==> src/rtl/mips_debug_sequencer.sv <==
// UART-driven run controller for the MIPS core: program load, run/step clock gating, bucket dump.
// Optional watchdog on continuous runs is enabled with `define RUN_CYCLE_LIMIT_EN.
module mips_debug_sequencer #(
  parameter int NBIT_DATA_LEN = 8,
  parameter int len_data      = 32,
  parameter int len_addr      = 7,
  parameter int len_bucket    = 640,
  parameter int len_contador  = $clog2(len_bucket/8),
  parameter logic [len_data-1:0] MAX_RUN_CYCLES = 32'h00FF_FFFF
) (
  input  logic                     clk,
  input  logic                     reset,
  input  logic                     rx_done_tick,
  input  logic [NBIT_DATA_LEN-1:0] rx_data_in,
  input  logic                     tx_done_tick,
  input  logic                     halt,
  input  logic [len_bucket-1:0]    bucket,
  output logic                     tx_start,
  output logic [NBIT_DATA_LEN-1:0] data_out,
  output logic                     ctrl_clk_mips,
  output logic                     debug,
  output logic                     wr_ram_inst,
  output logic [len_addr-1:0]      addr_mem_inst,
  output logic [len_data-1:0]      ins_to_mem,
  output logic [len_data-1:0]      out_clk_counter
);

  typedef enum logic [2:0] {
    IDLE, LOAD, WRITE, RUN,
    STEP_WAIT, STEP_TICK, DUMP_SEND, DUMP_WAIT
  } state_t;

  localparam logic [NBIT_DATA_LEN-1:0] CMD_L = NBIT_DATA_LEN'(8'h4C);
  localparam logic [NBIT_DATA_LEN-1:0] CMD_C = NBIT_DATA_LEN'(8'h43);
  localparam logic [NBIT_DATA_LEN-1:0] CMD_S = NBIT_DATA_LEN'(8'h53);
  localparam logic [NBIT_DATA_LEN-1:0] CMD_N = NBIT_DATA_LEN'(8'h4E);
  localparam logic [NBIT_DATA_LEN-1:0] CMD_E = NBIT_DATA_LEN'(8'h45);
  localparam logic [len_contador-1:0] IDX_LAST =
    len_contador'(len_bucket/8 - 1);

  state_t                  state_q, state_d;
  state_t                  ret_q, ret_d;
  logic [len_addr-1:0]     addr_q, addr_d;
  logic [len_data-1:0]     ins_q, ins_d;
  logic [1:0]              bcnt_q, bcnt_d;
  logic [len_contador-1:0] idx_q, idx_d;
  logic [len_data-1:0]     cnt_q, cnt_d;
  logic                    limit;

`ifdef RUN_CYCLE_LIMIT_EN
  assign limit = (cnt_q >= MAX_RUN_CYCLES);
`else
  logic unused_max;
  assign unused_max = ^MAX_RUN_CYCLES;
  assign limit      = 1'b0;
`endif

  // Clock enable is combinational so a rising halt blocks the very next MIPS edge
  assign ctrl_clk_mips = (state_q == RUN && !halt && !limit) ||
                         (state_q == STEP_TICK);
  assign tx_start      = (state_q == DUMP_SEND);
  assign data_out      = tx_start ?
                         bucket[NBIT_DATA_LEN*idx_q +: NBIT_DATA_LEN] : '0;
  assign debug         = (state_q == STEP_WAIT);
  assign wr_ram_inst   = (state_q == WRITE);
  assign addr_mem_inst   = addr_q;
  assign ins_to_mem      = ins_q;
  assign out_clk_counter = cnt_q;

  always_comb begin
    state_d = state_q;
    ret_d   = ret_q;
    addr_d  = addr_q;
    ins_d   = ins_q;
    bcnt_d  = bcnt_q;
    idx_d   = idx_q;
    cnt_d   = cnt_q;
    if (ctrl_clk_mips && cnt_q != '1)
      cnt_d = cnt_q + 1'b1;
    unique case (state_q)
      IDLE: begin
        if (rx_done_tick) begin
          if (rx_data_in == CMD_L) begin
            addr_d  = '0;
            bcnt_d  = '0;
            cnt_d   = '0;
            state_d = LOAD;
          end else if (rx_data_in == CMD_C) begin
            state_d = RUN;
          end else if (rx_data_in == CMD_S) begin
            state_d = STEP_WAIT;
          end
        end
      end
      LOAD: begin
        if (rx_done_tick) begin
          ins_d  = {ins_q[len_data-NBIT_DATA_LEN-1:0], rx_data_in};
          bcnt_d = bcnt_q + 1'b1;
          if (bcnt_q == 2'd3)
            state_d = WRITE;
        end
      end
      WRITE: begin
        if (ins_q == '1 || addr_q == '1) begin
          state_d = IDLE;
        end else begin
          addr_d  = addr_q + 1'b1;
          state_d = LOAD;
        end
      end
      RUN: begin
        if (halt || limit) begin
          ret_d   = IDLE;
          state_d = DUMP_SEND;
        end
      end
      STEP_WAIT: begin
        if (rx_done_tick) begin
          if (rx_data_in == CMD_N)
            state_d = STEP_TICK;
          else if (rx_data_in == CMD_E)
            state_d = IDLE;
        end
      end
      STEP_TICK: begin
        ret_d   = halt ? IDLE : STEP_WAIT;
        state_d = DUMP_SEND;
      end
      DUMP_SEND: state_d = DUMP_WAIT;
      DUMP_WAIT: begin
        if (tx_done_tick) begin
          if (idx_q == IDX_LAST) begin
            idx_d   = '0;
            state_d = ret_q;
          end else begin
            idx_d   = idx_q + 1'b1;
            state_d = DUMP_SEND;
          end
        end
      end
      default: state_d = IDLE;
    endcase
  end

  always_ff @(posedge clk) begin
    if (reset) begin
      state_q <= IDLE;
      ret_q   <= IDLE;
      addr_q  <= '0;
      ins_q   <= '0;
      bcnt_q  <= '0;
      idx_q   <= '0;
      cnt_q   <= '0;
    end else begin
      state_q <= state_d;
      ret_q   <= ret_d;
      addr_q  <= addr_d;
      ins_q   <= ins_d;
      bcnt_q  <= bcnt_d;
      idx_q   <= idx_d;
      cnt_q   <= cnt_d;
    end
  end

endmodule

==> config.mk <==
export PLATFORM = asap7
export DESIGN_NAME = mips_debug_sequencer
export DESIGN_NICKNAME = d
export VERILOG_FILES = /design/src/rtl/mips_debug_sequencer.sv
export SDC_FILE = /design/constraint.sdc
export NUM_CORES = 1
export LEC_CHECK = 0
export ABC_AREA = 1
export BUFFER_PORTS_ARGS = -buffer_cell BUFx2_ASAP7_75t_R
export CORE_ASPECT_RATIO = 0.5
export CORE_MARGIN = 2
export CORE_UTILIZATION = 45
export CORNER = BC
export DETAILED_ROUTE_END_ITERATION = 6
export GPL_TIMING_DRIVEN = 0
export PLACE_DENSITY = 0.77
export SLEW_MARGIN = 20
export SYNTH_ARGS = -nofsm -noshare
export SYNTH_HDL_FRONTEND = slang
export SYNTH_SLANG_ARGS = --single-unit
export TNS_END_PERCENT = 10
==> constraint.sdc <==
# times in ps, capacitances in fF
create_clock -name clk -period 320 [get_ports clk]
set_clock_uncertainty 15 [all_clocks]
set_input_delay 16 -clock clk [delete_from_list [all_inputs] [get_ports clk]]
set_output_delay 16 -clock clk [all_outputs]
set_load 1 [all_outputs]
==> report_table.html, run 1 <==
<table>
<tr><th>Metric</th><th>Value</th></tr>
<tr><th colspan="2">Timing</th></tr>
<tr><td>Finish-stage setup viols</td><td>0</td></tr>
<tr><td>Period Utilization, post-route</td><td>98.24%</td></tr>
<tr><td>Worst slew margin relative to its limit</td><td>67.39%</td></tr>
<tr><td>Fmax achieved</td><td>3181 MHz</td></tr>
<tr><td>Count of pins over their slew limit</td><td>0</td></tr>
<tr><td>Final Hold Vio Count</td><td>0</td></tr>
<tr><td>Minimum setup slack in the final design</td><td>between 5 and 6 ps</td></tr>
<tr><td>Minimum period implied by the final worst setup slack</td><td>~310 ps</td></tr>
<tr><td>Worst-margin pin slew</td><td>104.4 ps</td></tr>
<tr><td>RSZ-0062 raised after global routing</td><td>yes</td></tr>
<tr><th colspan="2">Die</th></tr>
<tr><td>Boundary Pins</td><td>736</td></tr>
<tr><td>Number of core rows</td><td>55</td></tr>
<tr><td>Starting density of the core</td><td>45.98%</td></tr>
<tr><td>Vertical die dimension</td><td>19.15 um</td></tr>
<tr><td>Die area</td><td>656.6 sq um</td></tr>
<tr><td>Area of the placeable core</td><td>449.1 sq um</td></tr>
<tr><td>Horizontal extent of the die</td><td>34.29 um</td></tr>
<tr><th colspan="2">Yosys</th></tr>
<tr><td>Synthesized area per cell</td><td>0.1062 sq um</td></tr>
<tr><td>FF+latch count, synth</td><td>84</td></tr>
<tr><td>Cells after Synth</td><td>1,945</td></tr>
<tr><td>Sequential-to-total area share from yosys stat</td><td>11.86%</td></tr>
<tr><td>Post-synth top area share</td><td>19.49%</td></tr>
<tr><td>Share of flip-flops with an asynchronous set or reset after synthesis</td><td>0%</td></tr>
<tr><td>Post-Synthesis Net Count</td><td>about 2,600</td></tr>
<tr><td>Top flip-flop cell by instance count after synthesis</td><td>DFFHQNx1_ASAP7_75t_R</td></tr>
<tr><td>Leading post-synthesis cells by cell area</td><td>OAI21x1_ASAP7_75t_R, NOR2x1_ASAP7_75t_R, AOI21x1_ASAP7_75t_R</td></tr>
<tr><td>Count of warnings emitted by yosys</td><td>1</td></tr>
<tr><td>Post-synth top area cell</td><td>OAI21x1_ASAP7_75t_R</td></tr>
<tr><td>Netlist cell types</td><td>34</td></tr>
<tr><td>Area of the mapped netlist</td><td>206.5 sq um</td></tr>
<tr><th colspan="2">Setup path</th></tr>
<tr><td>Crit Path Max Fanout</td><td>10</td></tr>
<tr><td>Req. time, crit path</td><td>289 ps</td></tr>
<tr><td>Worst setup EP type</td><td>output port</td></tr>
<tr><td>Startpoint type of the worst setup path</td><td>flop</td></tr>
<tr><td>Data arrival time at the worst-slack endpoint</td><td>283 ps</td></tr>
<tr><td>Critical Setup Path Class</td><td>flop to output port</td></tr>
<tr><th colspan="2">Detailed routing</th></tr>
<tr><td>First DRT Iteration DRCs</td><td>376</td></tr>
<tr><td>Via count</td><td>22,630</td></tr>
<tr><td>Number of DRC violations after detailed routing</td><td>0</td></tr>
<tr><td>Via density per instance</td><td>7.911</td></tr>
<tr><td>Routed WL</td><td>slightly below 10,000 um</td></tr>
<tr><td>Final ANT Viol Nets</td><td>0</td></tr>
<tr><td>WL/cell</td><td>approximately 3.5 um</td></tr>
<tr><td>Total iterations of the first detailed-routing run</td><td>4</td></tr>
<tr><th colspan="2">Clock tree</th></tr>
<tr><td>Root buffer selected by CTS</td><td>BUFx8_ASAP7_75t_R</td></tr>
<tr><td>Worst-skew pair later-pin latency</td><td>44 ps</td></tr>
<tr><td>Total number of H-tree levels</td><td>3</td></tr>
<tr><td>Number of clock sinks</td><td>between 80 and 90</td></tr>
<tr><td>CTS clock-pin slew for the worst setup and hold paths</td><td>~15 ps</td></tr>
<tr><td>TritonCTS buffer count</td><td>9</td></tr>
<tr><td>Clock buffer depth</td><td>2</td></tr>
<tr><td>CTS tree</td><td>done</td></tr>
<tr><th colspan="2">Global route</th></tr>
<tr><td>Global-route wire length before repair</td><td>13,500 um</td></tr>
<tr><td>Global Route Usage Sum</td><td>17.24%</td></tr>
<tr><td>Global route overflow</td><td>0</td></tr>
<tr><td>Pin count of the biggest net entering global routing</td><td>17</td></tr>
<tr><td>Via count of the first global-routing pass</td><td>20,500</td></tr>
<tr><th colspan="2">Power and ir drop</th></tr>
<tr><td>Tot Pwr</td><td>1.138 mW</td></tr>
<tr><td>Power density over cell area</td><td>roughly 4200 nW/um^2</td></tr>
<tr><td>Total leakage power</td><td>~190 nW</td></tr>
<tr><td>VDD IR-drop max</td><td>~0.0037 V</td></tr>
<tr><th colspan="2">Layout</th></tr>
<tr><td>Fraction of layout instances using a drive strength above 1</td><td>between 40% and 50%</td></tr>
<tr><td>Number of diodes</td><td>0</td></tr>
<tr><td>Most common cell after layout, fill and taps aside</td><td>BUFx2_ASAP7_75t_R</td></tr>
<tr><td>Area Overhead vs Synth</td><td>32.01%</td></tr>
<tr><td>Filler Cells Inserted</td><td>2,687</td></tr>
<tr><td>Number of nets at the end of the flow</td><td>~3,400</td></tr>
<tr><td>Final instance area</td><td>272.6 sq um</td></tr>
<tr><td>Highest-count cells in the layout ignoring fill and taps</td><td>BUFx2_ASAP7_75t_R, OAI21x1_ASAP7_75t_R, NOR2x1_ASAP7_75t_R</td></tr>
<tr><th colspan="2">Place</th></tr>
<tr><td>Post-placement worst setup slack</td><td>slightly above 30 ps</td></tr>
<tr><td>Instance area after placement</td><td>264.0 sq um</td></tr>
<tr><td>Detailed-placement wirelength estimate</td><td>8750 um</td></tr>
<tr><td>RD Place Congestion</td><td>~0.68</td></tr>
<tr><td>Number of buffers added on ports</td><td>734</td></tr>
<tr><th colspan="2">Job</th></tr>
<tr><td>Count of maximum capacitance violations</td><td>0</td></tr>
<tr><th colspan="2">Min path</th></tr>
<tr><td>Class of the tightest hold or removal check</td><td>input port to flop</td></tr>
<tr><th colspan="2">Status</th></tr>
<tr><td>Result of the run</td><td>completed</td></tr>
</table>
## critical path, cell delays in order (launching register included)
cell	delay, ps
DFFHQNx1_ASAP7_75t_R	35
BUFx2_ASAP7_75t_R	19
INVx2_ASAP7_75t_R	12
BUFx4f_ASAP7_75t_R	23
NOR2x1_ASAP7_75t_R	17
BUFx3_ASAP7_75t_R	24
AO221x1_ASAP7_75t_R	27
OAI21x1_ASAP7_75t_R	11
AOI21x1_ASAP7_75t_R	12
OAI21x1_ASAP7_75t_R	20
AOI21x1_ASAP7_75t_R	12
BUFx2_ASAP7_75t_R	20
## cell usage after synthesis, types with 11 or more instances
cell type and instances:
OAI21x1_ASAP7_75t_R 345, NOR2x1_ASAP7_75t_R 330, NAND2x1_ASAP7_75t_R 324, AOI21x1_ASAP7_75t_R 244, OA21x2_ASAP7_75t_R 144, BUFx2_ASAP7_75t_R 136
INVx1_ASAP7_75t_R 109, DFFHQNx1_ASAP7_75t_R 84, AND2x2_ASAP7_75t_R 39, AND3x1_ASAP7_75t_R 31, NAND3x1_ASAP7_75t_R 24, AO21x1_ASAP7_75t_R 23
AOI221x1_ASAP7_75t_R 17, OR4x1_ASAP7_75t_R 16, AND4x1_ASAP7_75t_R 11
## metrics by stage
| step | TNS (ps) | hold slack, ps | std cells | utilization, % |
|---|---|---|---|---|
| floorplan | 0 | 6.571 | 1945 | - |
| global placement | 0 | 20.86 | 2817 | 58.79 |
| detailed placement | 0 | 20.92 | 2817 | 58.79 |
| CTS | -26.10 | 0.3587 | 2856 | 59.94 |
| global route | -4.538 | 1.034 | 2860 | 60.69 |
| finish | 0 | 1.542 | 2860 | 60.69 |
## worst paths after layout
kind                      startpoint                   to  slack [ps]  cells past startpoint
setup / recovery            idx_q[0]          data_out[5]           6                     11
hold / removal          tx_done_tick             idx_q[0]           2                      3
setup reg to reg  out_clk_counter[3]  out_clk_counter[26]          55                      9
hold reg to reg     addr_mem_inst[6]     addr_mem_inst[6]          22                      1
## per-layer routing
metal / wire [um] / global-route usage, % / vias to the layer above / share of wire [%]
M7: 1 / 0 / - / 0.010
M6: 15 / 0.1815 / 2 / 0.15
M5: 1700 / 16.50 / 12 / 17
M4: 1458 / 7.680 / 857 / 15
M3: 3716 / 27.63 / 2260 / 37
M2: 3048 / 34.70 / 11420 / 31
M1: - / - / 8075 / -
## final cells by class
cell class / count / area [sq um] / share of cell area [%]
buffer: 156 / 15.69 / 5.756
clock buffer: 10 / 2.012 / 0.7382
clock inverter: 6 / 0.8311 / 0.3049
inverter: 118 / 5.395 / 1.979
multi-input combinational: 1587 / 164.6 / 60.38
sequential: 84 / 24.49 / 8.987
tap: 138 / 4.024 / 1.476
timing repair buffer: 761 / 55.54 / 20.38
## where the power goes
part	internal [mW]	switching, mW
logic	0.211	0.174
registers	0.395	0.000206
clock network	0.184	0.173
total	0.790	0.348
## logic make-up (layout without fill, tap and decap cells)
logic type | Yosys count | in the layout | share of synthesized area (%)
DFF | 84 | 84 | 11.86
AOI/OAI and AO/OA | 789 | 789 | 44.15
xor gates and xnor gates | 3 | 3 | 0.2330
and+or+nand+nor | 795 | 795 | 35.24
buffers and inverters | 274 | 1051 | 8.509
## flip-flops by register name, indices dropped and copies added, names as in the netlist
name / flops
out_clk_counter: 32
addr_mem_inst: 7
ret_q: 1
idx_q: 7
bcnt_q: 2
ins_to_mem: 32
state_q: 3
## repair_timing
item	CTS	global route
pin swaps	0	3
hold buffers	23	1
gates cloned	0	1
gates resized for setup	38	124
setup buffers	0	2
hold endpoints to repair	13	1
endpoints found under the setup margin	8	8
(Power assumes the default switching activity.)
==> inputs of run 2 (changes only) <==
--- a/config.mk
+++ b/config.mk
@@ -7,13 +7,12 @@
 export LEC_CHECK = 0
 export ABC_AREA = 1
 export BUFFER_PORTS_ARGS = -buffer_cell BUFx2_ASAP7_75t_R
-export CORE_ASPECT_RATIO = 0.5
-export CORE_MARGIN = 2
-export CORE_UTILIZATION = 45
+export CORE_AREA = 1 1 24.6 24.8
 export CORNER = BC
 export DETAILED_ROUTE_END_ITERATION = 6
+export DIE_AREA = 0 0 25.6 25.8
 export GPL_TIMING_DRIVEN = 0
-export PLACE_DENSITY = 0.77
+export PLACE_DENSITY = 0.64
 export SLEW_MARGIN = 20
 export SYNTH_ARGS = -nofsm -noshare
 export SYNTH_HDL_FRONTEND = slang
==> run 2 against run 1 <==
Compared with the run above: cell count grew 1.5%; sequential share of layout area shrank 0.079 points; combinational power hardly changed; wire length fell by 9.5%; first-iteration DRC count decreased by 57%; via count down 5.1%; flip-flop and latch count did not move; global-route usage down 1.3 points; largest power group unchanged.
==> report_table.html, run 2 (same netlist as run 1, synthesis figures left out) <==
<table>
<tr><th>Metric</th><th>Value</th></tr>
<tr><th colspan="2">Timing</th></tr>
<tr><td>Worst slew margin relative to its limit</td><td>approximately two thirds</td></tr>
<tr><td>Finish-stage setup viols</td><td>0</td></tr>
<tr><td>Period Utilization, post-route</td><td>between 90% and 100%</td></tr>
<tr><td>Minimum period implied by the final worst setup slack</td><td>309.5 ps</td></tr>
<tr><td>Final Hold Vio Count</td><td>0</td></tr>
<tr><td>Worst-margin pin slew</td><td>100.9 ps</td></tr>
<tr><td>Min Hold Slack</td><td>2.656 ps</td></tr>
<tr><td>Count of pins over their slew limit</td><td>0</td></tr>
<tr><td>Fmax achieved</td><td>3231 MHz</td></tr>
<tr><td>RSZ-0062 raised after global routing</td><td>no</td></tr>
<tr><td>Setup total negative slack</td><td>0 ps</td></tr>
<tr><th colspan="2">Detailed routing</th></tr>
<tr><td>Final ANT Viol Nets</td><td>0</td></tr>
<tr><td>Routed WL</td><td>8993 um</td></tr>
<tr><td>First DRT Iteration DRCs</td><td>160</td></tr>
<tr><td>Number of DRC violations after detailed routing</td><td>0</td></tr>
<tr><td>Via count</td><td>21,460</td></tr>
<tr><td>Total iterations of the first detailed-routing run</td><td>4</td></tr>
<tr><td>Via density per instance</td><td>7.396</td></tr>
<tr><td>WL/cell</td><td>3.099 um</td></tr>
<tr><th colspan="2">Setup path</th></tr>
<tr><td>Reg-to-Reg End</td><td>out_clk_counter[11]</td></tr>
<tr><td>Req. time, crit path</td><td>289 ps</td></tr>
<tr><td>Most numerous cell on the critical path</td><td>OAI21x1_ASAP7_75t_R</td></tr>
<tr><td>Crit Reg-Reg Startpoint</td><td>out_clk_counter[3]</td></tr>
<tr><td>Cell chain of the critical path</td><td>BUFx3 &gt; INVx4 &gt; BUFx12f &gt; BUFx4f &gt; NOR2x1 &gt; NOR2x1 &gt; OAI21x1 &gt; AOI21x1 &gt; OAI21x1 &gt; NAND2x1 &gt; OAI21x1 &gt; AOI21x1 &gt; BUFx2</td></tr>
<tr><td>Crit path to</td><td>data_out[0]</td></tr>
<tr><td>Source of the critical timing path</td><td>idx_q[0]</td></tr>
<tr><td>Worst setup EP type</td><td>output port</td></tr>
<tr><td>Critical Setup Path Class</td><td>flop to output port</td></tr>
<tr><td>Crit Path Max Fanout</td><td>10</td></tr>
<tr><td>Number of cell instances on the worst register-to-register path</td><td>9</td></tr>
<tr><td>Startpoint type of the worst setup path</td><td>flop</td></tr>
<tr><td>Slowest CP cell</td><td>DFFHQNx1_ASAP7_75t_R</td></tr>
<tr><td>Maximum cell stage delay along the critical path</td><td>39 ps</td></tr>
<tr><td>Data arrival time at the worst-slack endpoint</td><td>278 ps</td></tr>
<tr><td>Register-to-Register Setup Slack</td><td>54 ps</td></tr>
<tr><th colspan="2">Die</th></tr>
<tr><td>Horizontal extent of the die</td><td>25.60 um</td></tr>
<tr><td>Boundary Pins</td><td>736</td></tr>
<tr><td>Vertical die dimension</td><td>25.80 um</td></tr>
<tr><td>Starting density of the core</td><td>37.33%</td></tr>
<tr><td>Number of core rows</td><td>87</td></tr>
<tr><td>Area of the placeable core</td><td>553.0 sq um</td></tr>
<tr><td>Die area</td><td>660.5 sq um</td></tr>
<tr><th colspan="2">Place</th></tr>
<tr><td>Detailed-placement wirelength estimate</td><td>7839 um</td></tr>
<tr><td>Number of buffers added on ports</td><td>around 730</td></tr>
<tr><td>Post-Place Cells</td><td>2,853</td></tr>
<tr><td>RD Place Congestion</td><td>0.6409</td></tr>
<tr><th colspan="2">Global route</th></tr>
<tr><td>Pin count of the biggest net entering global routing</td><td>17</td></tr>
<tr><td>Global Route Usage Sum</td><td>15.92%</td></tr>
<tr><td>Global-route wire length before repair</td><td>12,610 um</td></tr>
<tr><td>Global route overflow</td><td>0</td></tr>
<tr><td>Via count of the first global-routing pass</td><td>20,820</td></tr>
<tr><th colspan="2">Power and ir drop</th></tr>
<tr><td>Power density over cell area</td><td>around 4000 nW/um^2</td></tr>
<tr><td>Tot Pwr</td><td>1.097 mW</td></tr>
<tr><td>VDD IR-drop max</td><td>0.002570 V</td></tr>
<tr><td>Total leakage power</td><td>189.2 nW</td></tr>
<tr><th colspan="2">Layout</th></tr>
<tr><td>Most common cell after layout, fill and taps aside</td><td>BUFx2_ASAP7_75t_R</td></tr>
<tr><td>Highest-count cells in the layout ignoring fill and taps</td><td>BUFx2_ASAP7_75t_R, OAI21x1_ASAP7_75t_R, NOR2x1_ASAP7_75t_R</td></tr>
<tr><td>Total area of multi-input combinational cells</td><td>164.5 sq um</td></tr>
<tr><td>Number of nets at the end of the flow</td><td>3,376</td></tr>
<tr><td>Filler Cells Inserted</td><td>3,218</td></tr>
<tr><td>Storage element area</td><td>around 24 sq um</td></tr>
<tr><td>Layout Cells excl Fill</td><td>2,902</td></tr>
<tr><td>Number of diodes</td><td>0</td></tr>
<tr><td>Fraction of layout instances using a drive strength above 1</td><td>42.27%</td></tr>
<tr><td>Area Overhead vs Synth</td><td>33.18%</td></tr>
<tr><th colspan="2">Clock tree</th></tr>
<tr><td>TritonCTS buffer count</td><td>9</td></tr>
<tr><td>Root buffer selected by CTS</td><td>BUFx8_ASAP7_75t_R</td></tr>
<tr><td>Clock buffer depth</td><td>2</td></tr>
<tr><td>Number of clock sinks</td><td>84</td></tr>
<tr><td>CTS tree</td><td>done</td></tr>
<tr><td>Total number of H-tree levels</td><td>3</td></tr>
<tr><td>CTS clock-pin slew for the worst setup and hold paths</td><td>approximately 15 ps</td></tr>
<tr><td>Worst-skew pair later-pin latency</td><td>between 40 and 50 ps</td></tr>
<tr><th colspan="2">Status</th></tr>
<tr><td>Result of the run</td><td>completed</td></tr>
<tr><th colspan="2">Job</th></tr>
<tr><td>Count of maximum capacitance violations</td><td>0</td></tr>
<tr><th colspan="2">Min path</th></tr>
<tr><td>Class of the tightest hold or removal check</td><td>input port to flop</td></tr>
</table>
run 2: cell types whose count changed in the layout (fill, tap and decap cells not counted), sizes merged:
| cell | delta |
|---|---|
| CKINVDC | +1 |
| BUF | +5 |
run 2: worst max-delay path, delay by kind of cell, from the launching register on:
family,cells,cell delay [ps]
compound gates,5,59
buf+inv,5,93
flops,1,39
simple gates,3,32
run 2: worst min-delay path by stage:
stage | from | end | slack [ps] | cells past startpoint
6_report | reset | idx_q[4] | 3 | 4
3_5_place_dp | rx_data_in[4] | ins_to_mem[4] | 20 | 2
2_1_floorplan | rx_data_in[0] | ins_to_mem[0] | 7 | 1
5_1_grt | reset | idx_q[4] | 2 | 4
3_3_place_gp | rx_data_in[4] | ins_to_mem[4] | 20 | 2
4_1_cts | reset | idx_q[4] | 0.2 | 4
run 2: repair_timing:
item | CTS | global route
setup endpoints to repair | 8 | 8
resized for setup | 76 | 123
gates cloned | 0 | 2
pin swaps | 1 | 1
setup buffers | 0 | 0
hold buffers | 31 | 0
endpoints found under the hold margin | 14 | 0
run 2: power by group:
group | internal (mW) | total, mW | switching (mW)
Clock | 0.145 | 0.318 | 0.173
Combinational | 0.210 | 0.383 | 0.172
Sequential | 0.395 | 0.396 | 0.000204
Total | 0.751 | 1.10 | 0.346
run 2: layout make-up:
class | instances | share of cell area [%]
Clock inverter | 7 | 0.4136
Inverter | 118 | 1.972
Sequential cell | 84 | 8.908
Timing Repair Buffer | 767 | 20.36
Multi-Input combinational cell | 1587 | 59.81
Tap cell | 174 | 1.845
Clock buffer | 9 | 0.5726
Buffer | 156 | 6.124
run 2: per-stage QoR:
stage	worst slack [ps]	instance area (sq um)	util, %
floorplan	78.86	206.5	-
global placement	29.78	265.1	47.93
detailed placement	31.21	265.1	47.93
CTS	-1.573	271.5	49.09
global route	0.01266	275.0	49.72
finish	10.53	275.0	49.72
run 2: routing by layer:
| metal | track usage, % | routed length [um] | part of all wire [%] |
|---|---|---|---|
| M2 | 32.13 | 2994 | 33 |
| M3 | 30.71 | 4037 | 45 |
| M4 | 7.590 | 1219 | 14 |
| M5 | 7.716 | 739 | 8.2 |
| M6 | 0.05749 | 3 | 0.033 |
| M7 | 0 | 0 | 0 |
